**config.mk**
```make
export PLATFORM = ihp-sg13g2
export DESIGN_NAME = prbs_sat_counter
export DESIGN_NICKNAME = d
export VERILOG_FILES = /design/src/rtl/prbs_sat_counter.sv
export SDC_FILE = /design/constraint.sdc
export NUM_CORES = 1
export LEC_CHECK = 0
export ABC_AREA = 0
export BUFFER_PORTS_ARGS = -buffer_cell sg13g2_buf_1
export CAP_MARGIN = 20
export CORE_UTILIZATION = 45
export DETAILED_ROUTE_END_ITERATION = 8
export GPL_TIMING_DRIVEN = 0
export HOLD_SLACK_MARGIN = 0.15
export PLACE_DENSITY = 0.67
export SYNTH_ARGS = -nofsm -noshare
export SYNTH_HDL_FRONTEND = slang
export SYNTH_SLANG_ARGS = --single-unit
```
**constraint.sdc**
```tcl
create_clock -name clk -period 1.6 [get_ports clk]
set_input_delay 0.16 -clock clk [delete_from_list [all_inputs] [get_ports clk]]
set_output_delay 0.16 -clock clk [all_outputs]
set_load 0.02 [all_outputs]
```
**src/rtl/prbs_sat_counter.sv**
```systemverilog
// CW-bit saturating event counter; a clear in the same cycle as an increment
// is applied first, so the result is 1.
module prbs_sat_counter #(
    parameter int CW = 16
) (
    input  logic          clk,
    input  logic          rst,
    input  logic          clr_i,
    input  logic          inc_i,
    output logic [CW-1:0] cnt_o
);

    logic [CW-1:0] cnt_q, cnt_d;

    always_comb begin
        cnt_d = clr_i ? '0 : cnt_q;
        if (inc_i && (cnt_d != '1)) begin
            cnt_d = cnt_d + 1'b1;
        end
    end

    always_ff @(posedge clk) begin
        if (rst) begin
            cnt_q <= '0;
        end else begin
            cnt_q <= cnt_d;
        end
    end

    assign cnt_o = cnt_q;

endmodule

```
* Word-level counts from Yosys, hierarchy flattened *
Index checks and enable logic that the tools add are counted.

operators by class
  shift operators = 0
  order comparisons = 0
  muxes and demuxes = 2
  $mul = 0
  $add $sub $neg = 1
  reduce and logical (&&, ||, !) cells = 1
  div/mod/pow operators = 0
  equality and inequality tests = 1
  bitwise gates (word level) = 0

operator list
  kind                   count
  $mux 16                2
  $add 16x1->16 const B  1
  $ne 16x16->1 const B   1
  $logic_and 1x1->1      1

word-level totals
  memories = 0
  word-level logic and storage cells = 6
  bits in read-only memories = 0
  input port bits = 4
  memory bits (writable) = 0
  bits in registers = 16
  bits in latches = 0
  output and inout port bits = 16

* Logic depth before layout (Yosys ltp) *
Gate-level depths: netlist of the first run.

  depth in word-level cells = 4
  gate-level depth with buffers = 6
  mapped depth without buffers = 4

* Worst setup path before layout of the first run *
No wires, ideal clock.

  path type = register to register
  start point = register cnt_q[0] (netlist: cnt_o[0])
  end point = register cnt_q[14] (netlist: cnt_o[14])
  required time = 1,478 ps
  slack = 489 ps
  path buffers = 0
  data arrival time = 990 ps
  period minus slack after synthesis = 1,111 ps
  cell stages (with the launch flop) = 5
  setup time = 122 ps
  path through = dfrbpq_1 > nand2_1 > or3_1 > nor4_1 > mux2_1

between the ends
  cells in the longest elaborated chain, start to end = 4
  elaborated cells between the ends (all ways) = 5
  classes of those cells = add/sub: 1; eq/ne: 1; mux: 2; reduce/logical: 1

RTL lines
  element                                                                RTL line  source
  from (decl)                                                            13        logic [CW-1:0] cnt_q, cnt_d;
  from (signal assigned)                                                 26        cnt_q <= cnt_d;
  $mux 16 (*)                                                            16        cnt_d = clr_i ? '0 : cnt_q;
  parallel branches: the longest is 2 deep, another holds $add 16x1->16  --
  $mux 16 (*)                                                            17        if (inc_i && (cnt_d != '1)) begin

Every way passes the cells marked *.
A chain may end at the register's enable or synchronous reset.

* Worst setup path in the final report of the first run *
  start point = register cnt_q[10] (netlist: cnt_o[10])
  end point = register cnt_q[4] (netlist: cnt_o[4])

between the ends
  cells in the longest elaborated chain, start to end = 4

RTL lines
  element            RTL line
  $mux 16            16
  $ne 16x16->1       17
  $logic_and 1x1->1  17
  $mux 16            17

Every way passes these cells.

==> flow_metrics.env, run 1 <==
export IMPL_run_status="completed"
export IMPL_postLayoutSetupSlackWorst_ns=0.394
export IMPL_static_leakage_power_nw=108
export IMPL_pre_cts_slack_ns=0.221
export IMPL_count_of_max_cap_constraint_violations=0
export IMPL_fillers=242
export IMPL_drv_fanout=0
export IMPL_clkSlewWorstSetupHoldPaths_ns=0.05
export IMPL_place_port_buffers=19
export IMPL_initial_core_utilization_pct=47.8
export IMPL_dieArea_um2=9760
export IMPL_maxClockFrequency_mhz=829
export IMPL_unrepaired_setup_endpoints_after_global_routing="false"
export IMPL_synth_seq_cells=16
export IMPL_ant_nets=0
export IMPL_drive_above_1_share_pct=8.75
export IMPL_mostFrequentLayoutCell="sg13g2_buf_1"
export IMPL_count_of_nets_after_finishing=166
export IMPL_placeableCoreArea_um2=3830
export IMPL_tns_ns=0
export IMPL_ctsHoldBuffers=0
export IMPL_cts_root_buf="sg13g2_buf_2"
export IMPL_finalWeightedCongestion=0.486
export IMPL_hpwlAfterDp_um=2900
export IMPL_insertion_delay_ns=0.19
export IMPL_min_delay_path_class="in -> reg"
export IMPL_largest_reg_flops=16
export IMPL_regToRegSetupSlack_ns=0.39
export IMPL_cts_sinks=16
export IMPL_crit_path_max_fanout=8
export IMPL_postSynthCellCount=118
export IMPL_vdd_ir_drop_worst_mv=2.46
export IMPL_r2r_cells=4
export IMPL_first_global_vias=956
export IMPL_worstPathArrival_ns=1.27
export IMPL_postCtsSetupBuffers=0
export IMPL_slew_at_the_pin_with_the_worst_max_slew_slack_ns=0.311
export IMPL_synth_area_um2=1830
export IMPL_most_common_layout_cells="sg13g2_buf_1 (24), sg13g2_dfrbpq_1 (16), sg13g2_tiehi (16), sg13g2_a21oi_1 (12)"
export IMPL_routed_via_density=5.99
export IMPL_cts_htree_levels=2
export IMPL_power_density_nw_per_um2=340
export IMPL_num_tap_cells=0
export IMPL_drt_iter0_drc=77
export IMPL_final_count_of_negative_setup_slack_endpoints=0
export IMPL_min_period_ns=1.21
export IMPL_insertedDiodeCount=0
export IMPL_cts_resized=0
export IMPL_yosys_warnings=1
export IMPL_globalRouteOverflowTotal=0
export IMPL_ios=20
export IMPL_timing_hold_violations_final=0
export IMPL_cts_buffers_inserted=5
export IMPL_maxSlewViolCount=0
export IMPL_cp_start_kind="flop"
export IMPL_timing_worst_setup_path_type="reg -> reg"
export IMPL_die_width_um=98.8
export IMPL_worstSetupEndpointType="flop"
export IMPL_hold_path_startpoint="inc_i"
export IMPL_synth_ff_type="sg13g2_dfrbpq_1"
export IMPL_avgSynthCellArea_um2=15.5
export IMPL_detail_route_drc_violations=0
export IMPL_wl_per_cell_um=22.7
export IMPL_min_period_over_period_pct=75.4
export IMPL_syn2layout_area_growth_pct=17.1
export IMPL_vias=959
export IMPL_timing_hold_worst_endpoint="cnt_o[0]"
export IMPL_grt_antenna_before_repair=0
export IMPL_cts_tree="built"
export IMPL_holdPathStages=4
export IMPL_wl_um=3640
export IMPL_yosys_cell_types_count=26
export IMPL_num_rows=16
export IMPL_die_h_um=98.8
export IMPL_synth_sequential_area_ratio_pct=42.8
export IMPL_grt_pass1_wl_um=6080
export IMPL_worstReg2RegStart="cnt_o[10]"
export IMPL_timing_max_slew_rel_slack_pct=87.6
export IMPL_firstDrtPassIters=4
export IMPL_globalRouteTotalUtil_pct=5.79
export IMPL_cts_buffer_depth=2
export IMPL_finClkSkew_ns=0.00821
export IMPL_worst_endpoint_required_ns=1.67
export IMPL_worst_r2r_endpoint="cnt_o[4]"
export IMPL_grt_max_degree=9
-- critical path, cell delays in order, from the launching register on --
cell	delay (ns)
sg13g2_dfrbpq_1	0.27
sg13g2_nand4_1	0.25
sg13g2_nor4_2	0.26
sg13g2_a21oi_2	0.15
sg13g2_mux2_1	0.16
-- final cells by class --
type / instances / area (µm²) / share of cell area (%)
Clock buffer: 5 / 45.4 / 2.12
Buffer: 3 / 59.9 / 2.79
Multi-Input combinational cell: 89 / 931 / 43.4
Sequential cell: 16 / 784 / 36.5
Inverter: 9 / 49.0 / 2.28
Tie cell: 16 / 116 / 5.41
Timing Repair Buffer: 22 / 160 / 7.45
-- cells by family after synthesis --
logic type	after synthesis	synth area share, %
simple gates	65	35.2
compound gates	17	8.72
flops	16	42.8
buf+inv	12	5.95
mux	7	6.94
other cells	1	0.396
-- worst max-delay path by stage --
stage | slack (ns) | from | to
floorplan | 0.49 | cnt_o[0] | cnt_o[14]
global placement | 0.42 | clr_i | cnt_o[13]
detailed placement | 0.22 | clr_i | cnt_o[13]
CTS | 0.42 | cnt_o[1] | cnt_o[13]
global route | 0.31 | cnt_o[10] | cnt_o[4]
finish | 0.39 | cnt_o[10] | cnt_o[4]
-- per-layer routing --
metal	global-route usage (%)	vias up	routed length (µm)
Metal5	0	-	0
Metal4	0.0513	0	158
Metal3	8.16	32	1520
Metal1	-	503	-
Metal2	16.0	424	1960
-- power by group --
part	internal [mW]	switching (mW)
Combinational	0.0135	0.0230
Clock	0.0618	0.0877
Sequential	0.541	0.00174
-- Yosys cell counts (2+ instances only) --
master	number	area (µm²)
sg13g2_dfrbpq_1	16	784
sg13g2_a21oi_1	12	109
sg13g2_nand3_1	10	90.7
sg13g2_nor2_1	10	72.6
sg13g2_inv_1	9	49.0
sg13g2_nor3_1	9	81.6
sg13g2_mux2_1	7	127
sg13g2_nand2_1	7	50.8
sg13g2_nand4_1	5	54.4
sg13g2_nor4_1	5	54.4
sg13g2_and2_1	4	36.3
sg13g2_o21ai_1	4	36.3
sg13g2_and4_1	3	43.5
sg13g2_buf_1	2	14.5
sg13g2_nor2b_1	2	18.1
sg13g2_nor4_2	2	43.5
sg13g2_or2_2	2	21.8
-- metrics by stage --
stage	cell area (µm²)	instances	power, mW	hold WS (ns)	util [%]
after global placement	2080	152	0.582	0.305	54.2
after global routing	2140	160	0.754	0.306	56.0
after floorplan	1940	133	0.574	0.300	-
final	2140	160	0.729	0.282	56.0
after CTS	2140	160	0.734	0.279	56.0
after detailed placement	2100	155	0.587	0.312	54.8
(Power assumes the default switching activity.)
==> inputs of run 2 (changes only) <==
--- a/config.mk
+++ b/config.mk
@@ -12,7 +12,7 @@
 export DETAILED_ROUTE_END_ITERATION = 8
 export GPL_TIMING_DRIVEN = 0
 export HOLD_SLACK_MARGIN = 0.15
-export PLACE_DENSITY = 0.67
+export PLACE_DENSITY = 0.7
 export SYNTH_ARGS = -nofsm -noshare
 export SYNTH_HDL_FRONTEND = slang
 export SYNTH_SLANG_ARGS = --single-unit
==> constraint.sdc (replaced) <==
create_clock -name clk -period 1.1 [get_ports clk]
set_input_delay 0.11 -clock clk [delete_from_list [all_inputs] [get_ports clk]]
set_output_delay 0.11 -clock clk [all_outputs]
set_load 0.02 [all_outputs]
==> run 2 against run 1 <==
  * The flow now finishes with violations (setup timing)
  * Clock-buffer cell count stayed put
  * Cell area is 13% higher
  * Global-route usage is 0.21 points higher
==> flow_metrics.env, run 2 (synthesis results as in run 1) <==
export IMPL_cts_tree="built"
export IMPL_cell_with_the_largest_stage_delay_on_the_worst_path="sg13g2_dfrbpq_2"
export IMPL_globalRouteTotalUtil_pct=6.00
export IMPL_cp_start_kind="flop"
export IMPL_globalRoutemetal4Util_pct=0
export IMPL_static_leakage_power_nw=98.9
export IMPL_worstPathArrival_ns=1.19
export IMPL_clkSlewWorstSetupHoldPaths_ns=0.05
export IMPL_routed_via_density=5.72
export IMPL_top_usage_layer="Metal2"
export IMPL_finalWeightedCongestion=0.473
export IMPL_ctsHoldBuffers=0
export IMPL_slew_at_the_pin_with_the_worst_max_slew_slack_ns=0.319
export IMPL_count_of_max_cap_constraint_violations=0
export IMPL_cts_buffer_depth=2
export IMPL_detail_route_drc_violations=0
export IMPL_timing_worst_setup_path_type="reg -> reg"
export IMPL_cts_buffers_inserted=5
export IMPL_postLayoutSetupSlackWorst_ns=-0.0251
export IMPL_cts_sinks=16
export IMPL_critical_path_max_stage_delay_ns=0.22
export IMPL_wl_per_cell_um=22.0
export IMPL_cts_htree_levels=2
export IMPL_mostFrequentLayoutCell="sg13g2_buf_1"
export IMPL_worstSetupEndpointType="flop"
export IMPL_failed_checks="setup timing"
export IMPL_finClkSkew_ns=0.00390
export IMPL_globalRouteOverflowTotal=0
export IMPL_min_period_over_period_pct=102
export IMPL_dieArea_um2=9760
export IMPL_most_common_layout_cells="sg13g2_buf_1 (50), sg13g2_tiehi (16), sg13g2_a21oi_1 (11), sg13g2_dfrbpq_2 (11)"
export IMPL_num_rows=16
export IMPL_drive_above_1_share_pct=17.8
export IMPL_min_delay_path_class="in -> reg"
export IMPL_drt_iter0_drc=103
export IMPL_first_global_vias=969
export IMPL_tns_ns=-0.0386
export IMPL_ant_nets=0
export IMPL_crit_chain="nand4_1 > buf_2 > nor4_2 > buf_2 > buf_1 > nor4_2 > mux2_1"
export IMPL_placeableCoreArea_um2=3830
export IMPL_place_port_buffers=19
export IMPL_drv_fanout=0
export IMPL_grt_util_metal3_pct=8.39
export IMPL_maxSlewViolCount=0
export IMPL_insertedDiodeCount=0
export IMPL_vdd_ir_drop_worst_mv=3.47
export IMPL_grtUsagemetal2_pct=16.7
export IMPL_power_density_nw_per_um2=437
export IMPL_hpwlAfterDp_um=2890
export IMPL_run_status="finished with violations"
export IMPL_die_width_um=98.8
export IMPL_die_h_um=98.8
export IMPL_initial_core_utilization_pct=47.8
export IMPL_final_count_of_negative_setup_slack_endpoints=2
export IMPL_crit_path_max_fanout=5
export IMPL_ios=20
export IMPL_vias=1093
export IMPL_syn2layout_area_growth_pct=32.3
export IMPL_timing_hold_violations_final=0
export IMPL_firstDrtPassIters=4
export IMPL_grt_antenna_before_repair=0
export IMPL_unrepaired_setup_endpoints_after_global_routing="true"
export IMPL_final_cells=191
export IMPL_min_period_ns=1.13
export IMPL_insertion_delay_ns=0.18
export IMPL_wl_um=4200
export IMPL_grt_max_degree=9
export IMPL_dp_cells=155
export IMPL_r2r_cells=7
export IMPL_count_of_nets_after_finishing=197
export IMPL_worst_endpoint_required_ns=1.16
export IMPL_maxClockFrequency_mhz=889
export IMPL_num_tap_cells=0
export IMPL_largest_reg_flops=16
export IMPL_grt_pass1_wl_um=6200
export IMPL_cts_root_buf="sg13g2_buf_2"
export IMPL_holdPathStages=4
export IMPL_fin_total_pwr_mw=1.06
export IMPL_timing_max_slew_rel_slack_pct=87.3
==> run 2: worst paths after layout <==
check            start  slack (ns)        end
min reg2reg   cnt_o[9]        0.32   cnt_o[9]
max reg2reg  cnt_o[10]       -0.03  cnt_o[14]
max          cnt_o[10]       -0.03  cnt_o[14]
min              inc_i        0.25   cnt_o[0]
==> run 2: what timing repair did <==
action	4_1_cts	5_1_grt
endpoints found under the setup margin	6	16
setup buffers	7	24
gates resized for setup	1	16
pin swaps	3	11
==> run 2: per-layer routing <==
| metal | routed length (µm) | up-vias |
|---|---|---|
| Metal5 | 21 | - |
| Metal4 | 207 | 2 |
| Metal3 | 1700 | 41 |
| Metal2 | 2270 | 484 |
| Metal1 | - | 566 |
==> run 2: worst max-delay path: cells and delay by family, from the launching register on <==
family                 cells  cell delay, ns
and+or+nand+nor            3            0.31
muxes                      1            0.14
buffers and inverters      3            0.34
DFF                        1            0.22
==> run 2: power by group <==
| part | internal [mW] | total (mW) | switching [mW] |
|---|---|---|---|
| sequential | 0.790 | 0.793 | 0.00291 |
| clock | 0.0897 | 0.212 | 0.122 |
| combinational | 0.0204 | 0.0550 | 0.0346 |
| total | 0.900 | 1.06 | 0.159 |
==> run 2: final cells by class <==
cell class	instances	area, µm²
buffer	3	59.9
multi-input combinational	89	954
sequential	16	804
timing repair buffer	53	394
clock buffer	5	45.4
tie	16	116
inverter	9	49.0
fill	204	1410
==> run 2: stage by stage <==
step	util (%)	setup WS (ns)	hold WS [ns]	instance area, µm²
after floorplan	-	0.0499	0.250	1940
after global placement	54.3	-0.0327	0.305	2080
after detailed placement	54.9	-0.239	0.313	2100
after CTS	57.8	0.0106	0.217	2210
after global routing	63.2	-0.0985	0.261	2420
final	63.2	-0.0251	0.252	2420
